File: config.mk
export PLATFORM = asap7
export DESIGN_NAME = lsu_mem_arbiter
export DESIGN_NICKNAME = d
export VERILOG_FILES = /design/src/rtl/lsu_mem_arbiter.sv
export SDC_FILE = /design/constraint.sdc
export NUM_CORES = 1
export LEC_CHECK = 0
export BUFFER_PORTS_ARGS = -buffer_cell BUFx3_ASAP7_75t_R
export CORE_MARGIN = 1
export CORE_UTILIZATION = 45
export CORNER = BC
export CTS_CLUSTER_DIAMETER = 25
export DETAILED_ROUTE_END_ITERATION = 7
export GPL_ROUTABILITY_DRIVEN = 0
export PLACE_DENSITY = 0.74
export SETUP_SLACK_MARGIN = 10.0
export SYNTH_ARGS = -nofsm -noshare
export SYNTH_HDL_FRONTEND = slang
export SYNTH_SLANG_ARGS = --single-unit
export TNS_END_PERCENT = 1
File: constraint.sdc
# times in ps, capacitances in fF
create_clock -name clk -period 322 [get_ports clk]
set_input_delay 80.5 -clock clk [delete_from_list [all_inputs] [get_ports clk]]
set_output_delay 80.5 -clock clk [all_outputs]
set_load 10 [all_outputs]
File: src/rtl/lsu_mem_arbiter.sv
// Round-robin arbiter sharing one data-memory channel among per-thread LSU ports.
// Optional watchdog on memory wait states enabled by defining MEM_TIMEOUT_EN.
module lsu_mem_arbiter #(
  parameter int unsigned NUM_THREADS    = 4,
  parameter int unsigned ADDR_BITS      = 8,
  parameter int unsigned DATA_BITS      = 8,
  parameter int unsigned TIMEOUT_CYCLES = 64
) (
  input  logic                                  clk,
  input  logic                                  reset,
  input  logic [NUM_THREADS-1:0]                lsu_read_valid,
  input  logic [NUM_THREADS-1:0]                lsu_write_valid,
  input  logic [NUM_THREADS-1:0][ADDR_BITS-1:0] lsu_read_addr,
  input  logic [NUM_THREADS-1:0][ADDR_BITS-1:0] lsu_write_addr,
  input  logic [NUM_THREADS-1:0][DATA_BITS-1:0] lsu_write_data,
  output logic [NUM_THREADS-1:0]                lsu_ready,
  output logic [NUM_THREADS-1:0][DATA_BITS-1:0] lsu_read_data,
  output logic                                  mem_read_valid,
  output logic [ADDR_BITS-1:0]                  mem_read_addr,
  input  logic                                  mem_read_ready,
  input  logic [DATA_BITS-1:0]                  mem_read_data,
  output logic                                  mem_write_valid,
  output logic [ADDR_BITS-1:0]                  mem_write_addr,
  output logic [DATA_BITS-1:0]                  mem_write_data,
  input  logic                                  mem_write_ready,
  output logic                                  arb_error
);

  localparam int unsigned IDX_W = (NUM_THREADS > 1) ? $clog2(NUM_THREADS) : 1;

  if (NUM_THREADS < 2 || TIMEOUT_CYCLES < 1) begin : g_cfg_check
    $error("lsu_mem_arbiter: NUM_THREADS must be >= 2 and TIMEOUT_CYCLES >= 1");
  end

  typedef enum logic [1:0] {
    ST_IDLE       = 2'd0,
    ST_READ_WAIT  = 2'd1,
    ST_WRITE_WAIT = 2'd2,
    ST_RELEASE    = 2'd3
  } state_e;

  state_e                                state_q, state_d;
  logic [IDX_W-1:0]                      g_q, g_d;
  logic [IDX_W-1:0]                      rr_ptr_q, rr_ptr_d;
  logic [NUM_THREADS-1:0]                lsu_ready_q, lsu_ready_d;
  logic [NUM_THREADS-1:0][DATA_BITS-1:0] rdata_q, rdata_d;
  logic                                  mem_rvalid_q, mem_rvalid_d;
  logic                                  mem_wvalid_q, mem_wvalid_d;
  logic [ADDR_BITS-1:0]                  mem_raddr_q, mem_raddr_d;
  logic [ADDR_BITS-1:0]                  mem_waddr_q, mem_waddr_d;
  logic [DATA_BITS-1:0]                  mem_wdata_q, mem_wdata_d;

  logic             pick_found_c;
  logic [IDX_W-1:0] pick_idx_c;
  logic             pick_is_read_c;
  logic             ready_match_c;
  logic             timeout_c;
  logic             mem_done_c;

  // First requester at or after rr_ptr, wrapping modulo NUM_THREADS
  always_comb begin
    int unsigned idx;
    pick_found_c = 1'b0;
    pick_idx_c   = '0;
    idx          = 0;
    for (int unsigned i = 0; i < NUM_THREADS; i++) begin
      idx = (32'(rr_ptr_q) + i) % NUM_THREADS;
      if (!pick_found_c && (lsu_read_valid[IDX_W'(idx)] || lsu_write_valid[IDX_W'(idx)])) begin
        pick_found_c = 1'b1;
        pick_idx_c   = IDX_W'(idx);
      end
    end
    pick_is_read_c = lsu_read_valid[pick_idx_c];
  end

  assign ready_match_c = ((state_q == ST_READ_WAIT)  && mem_read_ready) ||
                         ((state_q == ST_WRITE_WAIT) && mem_write_ready);
  assign mem_done_c    = ready_match_c || timeout_c;

`ifdef MEM_TIMEOUT_EN
  localparam int unsigned CNT_W = $clog2(TIMEOUT_CYCLES + 1);

  logic [CNT_W-1:0] wait_cnt_q, wait_cnt_d;
  logic             err_q, err_d;

  // Counts cycles spent in the current WAIT state; restarts on every entry
  always_comb begin
    timeout_c  = 1'b0;
    wait_cnt_d = '0;
    err_d      = err_q;
    if ((state_q == ST_READ_WAIT) || (state_q == ST_WRITE_WAIT)) begin
      timeout_c  = !ready_match_c && (wait_cnt_q == CNT_W'(TIMEOUT_CYCLES - 1));
      wait_cnt_d = wait_cnt_q + CNT_W'(1);
    end
    if (state_d != state_q) begin
      wait_cnt_d = '0;
    end
    if (timeout_c) begin
      err_d = 1'b1;
    end
  end

  always_ff @(posedge clk) begin
    if (reset) begin
      wait_cnt_q <= '0;
      err_q      <= 1'b0;
    end else begin
      wait_cnt_q <= wait_cnt_d;
      err_q      <= err_d;
    end
  end

  assign arb_error = err_q;
`else
  assign timeout_c = 1'b0;
  assign arb_error = 1'b0;
`endif

  // State register
  always_ff @(posedge clk) begin
    if (reset) begin
      state_q  <= ST_IDLE;
      g_q      <= '0;
      rr_ptr_q <= '0;
    end else begin
      state_q  <= state_d;
      g_q      <= g_d;
      rr_ptr_q <= rr_ptr_d;
    end
  end

  // Next-state logic
  always_comb begin
    state_d  = state_q;
    g_d      = g_q;
    rr_ptr_d = rr_ptr_q;
    case (state_q)
      ST_IDLE: begin
        if (pick_found_c) begin
          g_d     = pick_idx_c;
          state_d = pick_is_read_c ? ST_READ_WAIT : ST_WRITE_WAIT;
        end
      end
      ST_READ_WAIT, ST_WRITE_WAIT: begin
        if (mem_done_c) begin
          state_d = ST_RELEASE;
        end
      end
      ST_RELEASE: begin
        state_d  = ST_IDLE;
        rr_ptr_d = (32'(g_q) == NUM_THREADS - 1) ? '0 : g_q + IDX_W'(1);
      end
      default: state_d = ST_IDLE;
    endcase
  end

  // Output next-values, registered alongside the state
  always_comb begin
    lsu_ready_d  = '0;
    rdata_d      = rdata_q;
    mem_rvalid_d = (state_d == ST_READ_WAIT);
    mem_wvalid_d = (state_d == ST_WRITE_WAIT);
    mem_raddr_d  = mem_raddr_q;
    mem_waddr_d  = mem_waddr_q;
    mem_wdata_d  = mem_wdata_q;
    if (state_d == ST_RELEASE) begin
      lsu_ready_d[g_d] = 1'b1;
    end
    if ((state_q == ST_IDLE) && pick_found_c) begin
      if (pick_is_read_c) begin
        mem_raddr_d = lsu_read_addr[pick_idx_c];
      end else begin
        mem_waddr_d = lsu_write_addr[pick_idx_c];
        mem_wdata_d = lsu_write_data[pick_idx_c];
      end
    end
    // A real response takes priority over a coincident timeout
    if (state_q == ST_READ_WAIT) begin
      if (mem_read_ready) begin
        rdata_d[g_q] = mem_read_data;
      end else if (timeout_c) begin
        rdata_d[g_q] = '1;
      end
    end
  end

  always_ff @(posedge clk) begin
    if (reset) begin
      lsu_ready_q  <= '0;
      rdata_q      <= '0;
      mem_rvalid_q <= 1'b0;
      mem_wvalid_q <= 1'b0;
      mem_raddr_q  <= '0;
      mem_waddr_q  <= '0;
      mem_wdata_q  <= '0;
    end else begin
      lsu_ready_q  <= lsu_ready_d;
      rdata_q      <= rdata_d;
      mem_rvalid_q <= mem_rvalid_d;
      mem_wvalid_q <= mem_wvalid_d;
      mem_raddr_q  <= mem_raddr_d;
      mem_waddr_q  <= mem_waddr_d;
      mem_wdata_q  <= mem_wdata_d;
    end
  end

  assign lsu_ready       = lsu_ready_q;
  assign lsu_read_data   = rdata_q;
  assign mem_read_valid  = mem_rvalid_q;
  assign mem_read_addr   = mem_raddr_q;
  assign mem_write_valid = mem_wvalid_q;
  assign mem_write_addr  = mem_waddr_q;
  assign mem_write_data  = mem_wdata_q;

endmodule

# Yosys cells after proc, flatten, opt, wreduce, memory -nomap -nowiden
# Cells that the tools add are included.
totals:
  regBits: 68
  latch_bits: 0
  ramBits: 0
  romBits: 0
  inputBits: 116
  output_inout_bits: 63
  elab_cells: 102
  memories: 0
classes:
  add_sub_neg: 4
  n_mul: 0
  n_div: 0
  magnitude_cmp: 9
  eq_ne: 7
  shift: 0
  mux: 45
  bitwise_logic: 2
  reduce_logical: 22
ops:
  columns: ["operator", "count"]
  rows:
  - ["binary-select mux 8 bit (select 2 bit)", 3]
  - ["bitwise mux 32 bit", 1]
  - ["2-to-1 mux 32 bit", 1]
  - ["2-to-1 mux 8 bit", 4]
  - ["less-than comparator 2 x 3 -> 1 bit, second input constant", 7]
  - ["2-to-1 mux 2 bit", 10]
  - ["binary-select mux 1 bit (select 2 bit)", 9]
  - ["demux 8 bit (select 2 bit)", 1]
  - ["2-to-1 mux 1 bit", 14]
  - ["equality test 2 bit, second input constant", 5]
  - ["logical AND 1 bit", 8]
  - ["one-hot mux 2 bit (3 select lines)", 1]
  - ["AND reduction 2 bit", 3]
  - ["logical OR 1 bit", 5]
  - ["adder 2 x 1 -> 2 bit, second input constant", 2]
  - ["adder 2 bit, second input constant", 2]
  - ["equality test 2 x 1 -> 1 bit, second input constant", 2]
  - ["greater-or-equal comparator 2 x 1 -> 1 bit, second input constant", 2]
  - ["OR reduction 2 bit", 2]
  - ["logical NOT 1 bit", 3]
  - ["demux 1 bit (select 2 bit)", 1]
  - ["logical NOT 2 bit", 1]
  - ["NOT 1 bit", 2]

# Depth between registers and ports, before layout
# Gate-level depths: netlist of the first run.
logic_depth:
  depth_word: 21
  depth_mapped: 10

# Worst setup path before layout of the first run
# OpenSTA, ideal clock, no wires.
synth_path:
  path_kind: "input -> register"
  from: "in lsu_read_valid[3]"
  to: "reg mem_raddr_q[0], in the netlist mem_read_addr[0]"
  t_arrival_ps: 260.6
  t_required_ps: 306.8
  setup_slack_ps: 46.2
  path_stages: 8
  path_buffers: 2
  cell_sequence: "OR2x2 OR2x2 OA211x2 BUFx2 OA211x2 BUFx2 NOR2x1 OA211x2"
synth_via:
  elab_chain_cells: 16
synth_rtl:
  columns: ["item", "line", "rtl"]
  rows:
  - ["start: declaration", "11", "input logic [NUM_THREADS-1:0] lsu_read_valid,"]
  - ["binary-select mux 1 bit (select 2 bit)", "68", "if (!pick_found_c && (lsu_read_valid[IDX_W'(idx)] || lsu_write_valid[IDX_W'(idx)])) begin"]
  - ["2-to-1 mux 1 bit (implied by the code)", "68", null]
  - ["logical OR 1 bit", "68", null]
  - ["2-to-1 mux 1 bit", "68", null]
  - ["logical NOT 1 bit", "68", null]
  - ["logical AND 1 bit", "68", null]
  - ["2-to-1 mux 1 bit", "68", null]
  - ["logical NOT 1 bit", "68", null]
  - ["logical AND 1 bit", "68", null]
  - ["2-to-1 mux 1 bit", "68", null]
  - ["logical NOT 1 bit", "68", null]
  - ["logical AND 1 bit", "68", null]
  - ["2-to-1 mux 2 bit", "68", null]
  - ["binary-select mux 1 bit (select 2 bit)", "73", "pick_is_read_c = lsu_read_valid[pick_idx_c];"]
  - ["2-to-1 mux 1 bit (implied by the code)", "73", null]
  - ["AND reduction 2 bit (no source line)", null, null]
  - ["end signal: assignment", "201", "mem_raddr_q <= mem_raddr_d;"]
  - ["end: declaration", "49", "logic [ADDR_BITS-1:0] mem_raddr_q, mem_raddr_d;"]
# Parallel ways exist; a longest one is shown, timed or not. The select of a mux whose other input is x is not followed.
# A chain may end at the register's enable or synchronous reset.

# Final worst setup path of the first run
layout_path:
  from: "reg rr_ptr_q[0]"
  to: "reg mem_wdata_q[7], in the netlist mem_write_data[7]"
layout_via:
  elab_chain_cells: 17
layout_rtl:
  columns: ["item", "line", "rtl"]
  rows:
  - ["start: declaration", "44", "logic [IDX_W-1:0] rr_ptr_q, rr_ptr_d;"]
  - ["start signal: assignment", "128", "rr_ptr_q <= rr_ptr_d;"]
  - ["parallel branches: the longest is 17 deep, another holds adder 2 x 1 -> 2 bit", null, null]
  - ["end signal: assignment", "203", "mem_wdata_q <= mem_wdata_d;"]
  - ["end: declaration", "51", "logic [DATA_BITS-1:0] mem_wdata_q, mem_wdata_d;"]
# Several ways; the timed one is not identified. The select of a mux whose other input is x is not followed.

==> metrics.txt, run 1 <==
port buffer count=177; fin cells=725; largest net degree at the start of global routing=49; Mapped Nets=606; slowest CP cell=DFFHQNx1; Die Span Y=13.6 µm; Fin Clk Skew=3.54 ps; Die Wd=13.6 µm; CTS tree=done; post-synthesis cell type count=26; Worst setup EP type=register; Hold Fails Final Rpt=0; CP Max Fanout=19; drt pass-1 iters=4; pwr/cell area=18400 nW/µm²; CTS Sinks=68; Setup WS post-layout=36.7 ps; status=completed; Fmax=3510 MHz; HP Class=in2reg; deepest clock path buffer count=2; placed cells=709; reg2reg end=mem_write_data[7]; max incr delay on CP=57 ps; Final Max Tran Viols=0; total wire length=1480 µm; Tmin final=285 ps; Reg2Reg Launch Point=rr_ptr_q[0]; Final nets=752; DRC errors left=0; clock latency on the worst-skew pair=47 ps; P_int=0.869 mW; yosys warns=1; IO Count=179; # hold bufs at CTS=0; Post-CTS Resized=0; drt via density=7.11; Worst-path clk slew=19 ps; Total Power=1.44 mW; Critical Path, Cell by Cell=OA211x2, AOI211x1, AO21x1, AND4x2, NOR2x2, OA211x2; Crit Path Class=reg2reg; Remaining Overflow, GRT=0; leak pwr=50.6 nW; Cells after Synth=490; Layout area overhead=28.2%; Worst Setup SP=rr_ptr_q[0]; Setup crit end=mem_write_data[7]; maximum VDD drop=5330 µV; CTS Buf Count=9; Core Rows=42; GRT Total Usage=9.82%; Critical Path Source Type=register; post-synthesis sequential area ratio=32.6%; setup bufs post-CTS=0; CTS root buf=BUFx4; clock share of power=20.1%; diode count=0; CTS H-tree depth=3; vias post-DR=5156; share of cells above drive strength 1=51.6%; dpl ws=6.35 ps; Core Region=131 µm²; Synth Register Bits=68; Period Utilization, post-route=88.6%; Mapped Area=60.9 µm²; syn_area_per_cell=0.124 µm²; fill count=724; number of max-cap violations=0; cell depth of the worst flop-to-flop path=6; worst path required time=366 ps; global-route wire length before repair=2340 µm; final setup fails=0; Max-slew headroom=65.8%; RSZ-0062 raised after global routing=no; combinational share of power=49.1%; setup_tns=0 ps; initial drt markers=107; worst path arrival time=329 ps; ANT nets after route=0; Reg power frac=30.8%; Net Sw Frac=39.5%; vias in the first global route=4924; worst slew pin tran=109 ps; Reg2Reg Setup Slack=37 ps; Starting Density=46.4%; switching pwr=0.568 mW; drt wl/cell=2.04 µm; CP dominant cell by count=OA211x2; die area=186 µm²; dpl hpwl=1150 µm
## sequential cells by signal, indices dropped and copies added (netlist names)
register         cells
lsu_ready            4
rr_ptr_q             2
lsu_read_data       32
mem_write_valid      1
g_q                  2
state_q              2
mem_write_addr       8
mem_read_addr        8
mem_read_valid       1
mem_write_data       8
## critical path, delay by kind of cell, from the launching register on
family / cells / cell delay [ps]
and+or+nand+nor: 2 / 83
AOI/OAI and AO/OA: 4 / 134
DFF: 1 / 57
## per-layer routing
layer	routed length, µm	global-route usage, %
M7	0	0
M4	192	4.99
M5	107	4.59
M6	0	0
M3	642	17.6
M2	539	21.3
## area by class of cell
| type | count | area, µm² | area share (%) |
|---|---|---|---|
| Clock buffer | 13 | 1.94 | 2.49 |
| Clock inverter | 3 | 0.277 | 0.355 |
| Inverter | 72 | 3.15 | 4.04 |
| Multi-Input combinational cell | 299 | 34.0 | 43.6 |
| Sequential cell | 68 | 19.8 | 25.4 |
| Tap cell | 84 | 2.45 | 3.14 |
| Tie cell | 1 | 0.0437 | 0.0561 |
| Timing Repair Buffer | 185 | 16.4 | 21.0 |
## kinds of logic after synthesis
group / synth area share (%)
compound gates: 41.5
buf+inv: 11.5
xor+xnor: 0.264
other cells: 0.0719
simple gates: 14.1
flops: 32.6
## synth_stat cells (all sizes together)
cell type    n  share of area [%]
AND2         4               0.57
AND3         7                1.0
AND4         3               0.53
AO21         3               0.43
AOI21       52                 10
AOI211      26                7.5
BUF         50                6.3
DFFHQN      68                 33
INV         72                5.2
NAND2       37                5.3
NAND3        2               0.53
NOR2         4               0.67
NOR3         1               0.26
OA21         5               0.84
OA211      112                 21
OA31         1               0.36
OAI21        5               0.96
OR2          5               0.72
OR3         30                4.3
OR4          1               0.17
TIELO        1              0.072
XOR2         1               0.26
## power groups by stage
stage          clock network (mW)  logic (mW)  registers [mW]
5_1_grt                     0.303       0.734           0.445
2_1_floorplan                   0       0.570           0.449
6_report                    0.289       0.706           0.442
3_3_place_gp                    0       0.701           0.455
4_1_cts                     0.292       0.708           0.443
3_5_place_dp                    0       0.706           0.455
## through the flow
step	hold WS, ps	area [µm²]	utilization, %
finish	40.7	78.0	59.5
global route	38.5	78.0	59.5
CTS	39.2	78.0	59.5
detailed placement	56.4	75.8	57.9
global placement	56.4	75.8	57.9
floorplan	55.5	60.9	-
## how the worst min path moves through the flow
stage,depth (start not counted),startpoint,to
after CTS,2,reset,state_q[1]
final,2,reset,state_q[1]
after detailed placement,2,lsu_read_data[22],lsu_read_data[22]
after floorplan,2,lsu_read_data[0],lsu_read_data[0]
after global routing,2,reset,state_q[1]
after global placement,2,lsu_read_data[1],lsu_read_data[1]
## cell usage in the layout (no fill, tap or decap), drive strengths merged
| cell type | Yosys | final |
|---|---|---|
| BUF | 50 | 198 |
| OA211 | 112 | 112 |
| INV | 72 | 75 |
| DFFHQN | 68 | 68 |
| AOI21 | 52 | 52 |
| NAND2 | 37 | 37 |
| OR3 | 30 | 30 |
| AOI211 | 26 | 26 |
| AND3 | 7 | 7 |
| OR2 | 5 | 5 |
| OA21 | 5 | 5 |
| OAI21 | 5 | 5 |
| AND2 | 4 | 4 |
| NOR2 | 4 | 4 |
| AO21 | 3 | 3 |
| AND4 | 3 | 3 |
| NAND3 | 2 | 2 |
| OR4 | 1 | 1 |
| OA31 | 1 | 1 |
| NOR3 | 1 | 1 |
| XOR2 | 1 | 1 |
| TIELO | 1 | 1 |
No activity file was read; power rests on OpenSTA's default activity.
==> run 2, diff against run 1 <==
--- a/config.mk
+++ b/config.mk
@@ -7,13 +7,13 @@
 export LEC_CHECK = 0
 export BUFFER_PORTS_ARGS = -buffer_cell BUFx3_ASAP7_75t_R
 export CORE_MARGIN = 1
-export CORE_UTILIZATION = 45
+export CORE_UTILIZATION = 30
 export CORNER = BC
 export CTS_CLUSTER_DIAMETER = 25
 export DETAILED_ROUTE_END_ITERATION = 7
 export GPL_ROUTABILITY_DRIVEN = 0
-export PLACE_DENSITY = 0.74
 export SETUP_SLACK_MARGIN = 10.0
+export SLEW_MARGIN = 20
 export SYNTH_ARGS = -nofsm -noshare
 export SYNTH_HDL_FRONTEND = slang
 export SYNTH_SLANG_ARGS = --single-unit
==> metrics.txt, run 2 (synthesis results as in run 1) <==
status=completed (unchanged); Crit Path Class=reg2reg (unchanged); Die Span Y=16.2 µm (was 13.6 µm); Worst setup EP type=register (unchanged); Net Sw Frac=39.0% (was 39.5%); setup_tns=0 ps (unchanged); CP dominant cell by count=OA211x2 (unchanged); initial drt markers=151 (was 107); commonest non-fill, non-tap cell in the layout=BUFx3 (unchanged); vias in the first global route=4826 (was 4924); CTS H-tree depth=3 (unchanged); die area=264 µm² (was 186 µm²); drt pass-1 iters=4 (unchanged); Reg power frac=30.5% (was 30.8%); maximum VDD drop=3320 µV (was 5330 µV); max incr delay on CP=57 ps (about the same); most frequent cells in the layout=BUFx3 (184), OA211x2 (112), INVx1 (72) (was BUFx3 (182), OA211x2 (112), INVx1 (72)); CP top delay family=compound AO/OA/AOI/OAI gates (unchanged); clock latency on the worst-skew pair=47 ps (about the same); CTS root buf=BUFx4 (unchanged); routed wl M4=263 µm (was 192 µm); pwr/cell area=18300 nW/µm² (was 18400 nW/µm²); P_int=0.883 mW (was 0.869 mW); Core Rows=52 (was 42); number of max-cap violations=0 (unchanged); Starting Density=30.5% (was 46.4%); leak pwr=51.5 nW (was 50.6 nW); M3 wire length=677 µm (was 642 µm); vias post-DR=5191 (was 5156); Core Region=199 µm² (was 131 µm²); CTS Buf Count=9 (unchanged); global-route wire length before repair=2500 µm (was 2340 µm); fill count=937 (was 724); CTS tree=done (unchanged); HP Class=in2reg (unchanged); share of cells above drive strength 1=51.9% (was 51.6%); Fin Clk Skew=2.90 ps (was 3.54 ps); IO Count=179 (unchanged); setup bufs post-CTS=0 (unchanged); diode count=0 (unchanged); total wire length=1610 µm (was 1480 µm); Hold Fails Final Rpt=0 (unchanged); Worst-path clk slew=17 ps (was 19 ps); CP Max Fanout=19 (unchanged); combinational share of power=49.7% (was 49.1%); Layout area overhead=30.2% (was 28.2%); worst path arrival time=328 ps (was 329 ps); Final Max Tran Viols=0 (unchanged); CTS Sinks=68 (unchanged); Period Utilization, post-route=88.0% (was 88.6%); Die Wd=16.2 µm (was 13.6 µm); Post-CTS Resized=0 (unchanged); worst slew pin tran=107 ps (was 109 ps); Fmax=3530 MHz (was 3510 MHz); slowest CP cell=DFFHQNx1 (unchanged); drt wl/cell=2.15 µm (was 2.04 µm); RSZ-0062 raised after global routing=no (unchanged); Tmin final=283 ps (was 285 ps); drt via density=6.94 (was 7.11); ANT nets after route=0 (unchanged); Max-slew headroom=66.4% (was 65.8%); Remaining Overflow, GRT=0 (unchanged); # hold bufs at CTS=0 (unchanged); GRT Total Usage=7.44% (was 9.82%); wl on M2=607 µm (was 539 µm); clock share of power=19.7% (was 20.1%); DRC errors left=0 (unchanged); worst path bufs/invs=0 (unchanged); switching pwr=0.565 mW (was 0.568 mW); final setup fails=0 (unchanged); DR top layer=M5 (unchanged); largest net degree at the start of global routing=50 (was 49); port buffer count=177 (unchanged); Final nets=755 (was 752); dpl hpwl=1280 µm (was 1150 µm); deepest clock path buffer count=2 (unchanged); Critical Path Source Type=register (unchanged); worst path required time=367 ps (was 366 ps); max FFs per register=32 (unchanged); utilization after layout=39.7% (was 59.5%); Critical Path, Cell by Cell=OA211x2, AOI211x1, AO21x1, AND4x2, NOR2x2, OA211x2 (unchanged)
## run 2: final timing paths
| check | startpoint | end | slack [ps] | depth (start not counted) |
|---|---|---|---|---|
| max | rr_ptr_q[0] | mem_write_addr[7] | 39 | 6 |
| min | reset | state_q[1] | 41 | 2 |
| max reg2reg | rr_ptr_q[0] | mem_write_addr[7] | 39 | 6 |
| min reg2reg | lsu_read_data[8] | lsu_read_data[8] | 57 | 2 |
## run 2: cell type report
type                    instances  area (µm²)  share of cell area, %
clock inverters                 1      0.0729                 0.0920
clock buffers                  15        2.13                   2.69
tie cells                       1      0.0437                 0.0552
inverters                      72        3.15                   3.98
well taps                     104        3.03                   3.83
flip-flops and latches         68        19.8                   25.0
multi-input cells             299        34.0                   42.9
repair buffers                188        17.0                   21.4
## run 2: power groups by stage
stage | Clock, mW | Sequential, mW | Combinational (mW)
floorplan | 0 | 0.449 | 0.570
global placement | 0 | 0.455 | 0.719
detailed placement | 0 | 0.455 | 0.722
CTS | 0.289 | 0.443 | 0.724
global route | 0.299 | 0.445 | 0.748
finish | 0.286 | 0.442 | 0.720
## run 2: metal layers
layer / up-vias / track usage [%]
M7: - / 0
M6: 0 / 0
M5: 0 / 2.33
M4: 83 / 5.57
M3: 383 / 12.8
M2: 2687 / 16.1
M1: 2038 / -
## run 2: stage by stage
step	power, mW	cells	hold WS [ps]	area, µm²	setup WS [ps]
2_1_floorplan	1.02	490	55.5	60.9	46.2
3_3_place_gp	1.17	732	56.5	77.0	9.65
3_5_place_dp	1.18	732	56.3	77.0	6.83
4_1_cts	1.45	748	39.5	79.2	41.5
5_1_grt	1.49	748	38.4	79.2	32.5
6_report	1.45	748	40.7	79.2	38.6
==> run 3, diff against run 2 <==
--- a/config.mk
+++ b/config.mk
@@ -5,7 +5,7 @@
 export SDC_FILE = /design/constraint.sdc
 export NUM_CORES = 1
 export LEC_CHECK = 0
-export BUFFER_PORTS_ARGS = -buffer_cell BUFx3_ASAP7_75t_R
+export BUFFER_PORTS_ARGS = -buffer_cell BUFx2_ASAP7_75t_R
 export CORE_MARGIN = 1
 export CORE_UTILIZATION = 30
 export CORNER = BC
@@ -13,6 +13,7 @@
 export DETAILED_ROUTE_END_ITERATION = 7
 export GPL_ROUTABILITY_DRIVEN = 0
 export SETUP_SLACK_MARGIN = 10.0
+export SKIP_CTS_REPAIR_TIMING = 1
 export SLEW_MARGIN = 20
 export SYNTH_ARGS = -nofsm -noshare
 export SYNTH_HDL_FRONTEND = slang
==> constraint.sdc (replaced) <==
# times in ps, capacitances in fF
create_clock -name clk -period 322 [get_ports clk]
set_input_delay 80.5 -clock clk [delete_from_list [all_inputs] [get_ports clk]]
set_output_delay 80.5 -clock clk [all_outputs]
set_load 5 [all_outputs]
==> metrics.txt, run 3 (synthesis results as in run 1) <==
CTS Sinks=68 (unchanged); max incr delay on CP=57 ps (about the same); leak pwr=46.8 nW (was 51.5 nW); largest net degree at the start of global routing=50 (unchanged); Worst setup EP type=register (unchanged); Die Wd=16.2 µm (unchanged); Fin Clk Skew=2.68 ps (was 2.90 ps); Final nets=757 (was 755); Tmin final=278 ps (was 283 ps); drt via density=6.89 (was 6.94); Core Region=199 µm² (unchanged); CP dominant cell by count=OA211x2 (unchanged); CTS H-tree depth=3 (unchanged); Setup WS post-layout=44.4 ps (was 38.6 ps); switching pwr=0.485 mW (was 0.565 mW); pwr/cell area=17300 nW/µm² (was 18300 nW/µm²); Critical Path Source Type=register (unchanged); vias post-DR=5168 (was 5191); register area=19.8 µm² (unchanged); final setup fails=0 (unchanged); die area=264 µm² (unchanged); M3 wire length=675 µm (was 677 µm); Die Span Y=16.2 µm (unchanged); Period Utilization, post-route=86.2% (was 88.0%); RSZ-0062 raised after global routing=no (unchanged); Worst-path clk slew=17 ps (about the same); CTS tree=done (unchanged); slowest CP cell=DFFHQNx1 (unchanged); fill count=973 (was 937); Core Rows=52 (unchanged); total wire length=1610 µm (about the same); Hold Fails Final Rpt=0 (unchanged); P_int=0.838 mW (was 0.883 mW); Reg2Reg Launch Point=rr_ptr_q[0] (unchanged); worst slew pin tran=105 ps (was 107 ps); worst path required time=367 ps (about the same); Worst Hold Launch=reset (unchanged); Reg power frac=33.5% (was 30.5%); DRC errors left=0 (unchanged); CP top delay family=compound AO/OA/AOI/OAI gates (unchanged); placement-stage cell area=74.3 µm² (was 77.0 µm²); Fmax=3600 MHz (was 3530 MHz); most frequent cells in the layout=BUFx2 (178), OA211x2 (112), INVx1 (72) (was BUFx3 (184), OA211x2 (112), INVx1 (72)); share of cells above drive strength 1=52.0% (was 51.9%); reg2reg end=mem_write_data[2] (was mem_write_addr[7]); CP Max Fanout=19 (unchanged); initial drt markers=124 (was 151); routed wl M4=252 µm (was 263 µm); number of max-cap violations=0 (unchanged); Max-slew headroom=67.1% (was 66.4%); Starting Density=30.5% (unchanged); combinational share of power=45.2% (was 49.7%); ANT nets after route=0 (unchanged); Reg2Reg Setup Slack=44 ps (was 39 ps); GRT Total Usage=7.38% (was 7.44%); HP Class=in2reg (unchanged); worst path bufs/invs=0 (unchanged); fin area=76.5 µm² (was 79.2 µm²); port buffer count=177 (unchanged); IO Count=179 (unchanged); status=completed (unchanged); deepest clock path buffer count=2 (unchanged); worst path arrival time=323 ps (was 328 ps); CTS root buf=BUFx4 (unchanged); dpl hpwl=1280 µm (about the same); maximum VDD drop=3440 µV (was 3320 µV); Critical Path, Cell by Cell=OA211x2, AOI211x1, AO21x1, AND4x2, NOR2x2, OA211x2 (unchanged); drt pass-1 iters=4 (unchanged); Net Sw Frac=36.6% (was 39.0%); wl on M2=620 µm (was 607 µm); cell depth of the worst flop-to-flop path=6 (unchanged); Final Max Tran Viols=0 (unchanged); clock share of power=21.3% (was 19.7%); setup_tns=0 ps (unchanged); drt wl/cell=2.14 µm (was 2.15 µm); Hold Path End=state_q[1] (unchanged); diode count=0 (unchanged); dpl ws=8.99 ps (was 6.83 ps); clock latency on the worst-skew pair=47 ps (about the same); global-route wire length before repair=2500 µm (about the same); CTS Buf Count=9 (unchanged); max FFs per register=32 (unchanged); Multi-input gate area=34.0 µm² (unchanged); Crit Path Class=reg2reg (unchanged); Remaining Overflow, GRT=0 (unchanged); vias in the first global route=4931 (was 4826); commonest non-fill, non-tap cell in the layout=BUFx2 (was BUFx3); Layout area overhead=25.7% (was 30.2%); hold path cells=2 (unchanged)
-- run 3: layout make-up --
class	instances	share of cell area, %
tap	104	3.96
sequential	68	25.9
inverter	72	4.12
multi-input combinational	299	44.4
tie	1	0.0572
clock buffer	13	2.48
clock inverter	3	0.362
timing repair buffer	190	18.7
-- run 3: power groups by stage --
stage,Clock (mW),Sequential (mW),Combinational [mW]
detailed placement,0,0.455,0.599
floorplan,0,0.449,0.482
global route,0.297,0.445,0.624
CTS,0.287,0.443,0.601
global placement,0,0.455,0.596
finish,0.282,0.443,0.598
-- run 3: metrics by stage --
stage	utilization [%]	total power [mW]	hold WS (ps)	std cells
after floorplan	-	0.931	55.5	490
after global placement	37.3	1.05	56.5	734
after detailed placement	37.3	1.05	56.4	734
after CTS	38.4	1.33	41.9	750
after global routing	38.4	1.37	41.1	750
final	38.4	1.32	43.6	750
-- run 3: how the worst max path moves through the flow --
stage                            startpoint                 to  slack [ps]  cells after the start
after global placement    lsu_read_valid[3]  mem_write_data[0]          14                      7
after CTS                       rr_ptr_q[0]  mem_write_addr[7]          47                      6
final                           rr_ptr_q[0]  mem_write_data[2]          44                      6
after global routing            rr_ptr_q[0]  mem_write_addr[7]          37                      6
after detailed placement  lsu_read_valid[3]  mem_write_addr[7]           9                      7
after floorplan           lsu_read_valid[3]   mem_read_addr[0]          46                      8
-- run 3: per-layer routing --
| layer | GRT usage (%) | part of all wire [%] |
|---|---|---|
| M2 | 16.2 | 39 |
| M3 | 12.9 | 42 |
| M4 | 5.42 | 16 |
| M5 | 1.89 | 3.5 |
| M6 | 0 | 0 |
| M7 | 0 | 0 |
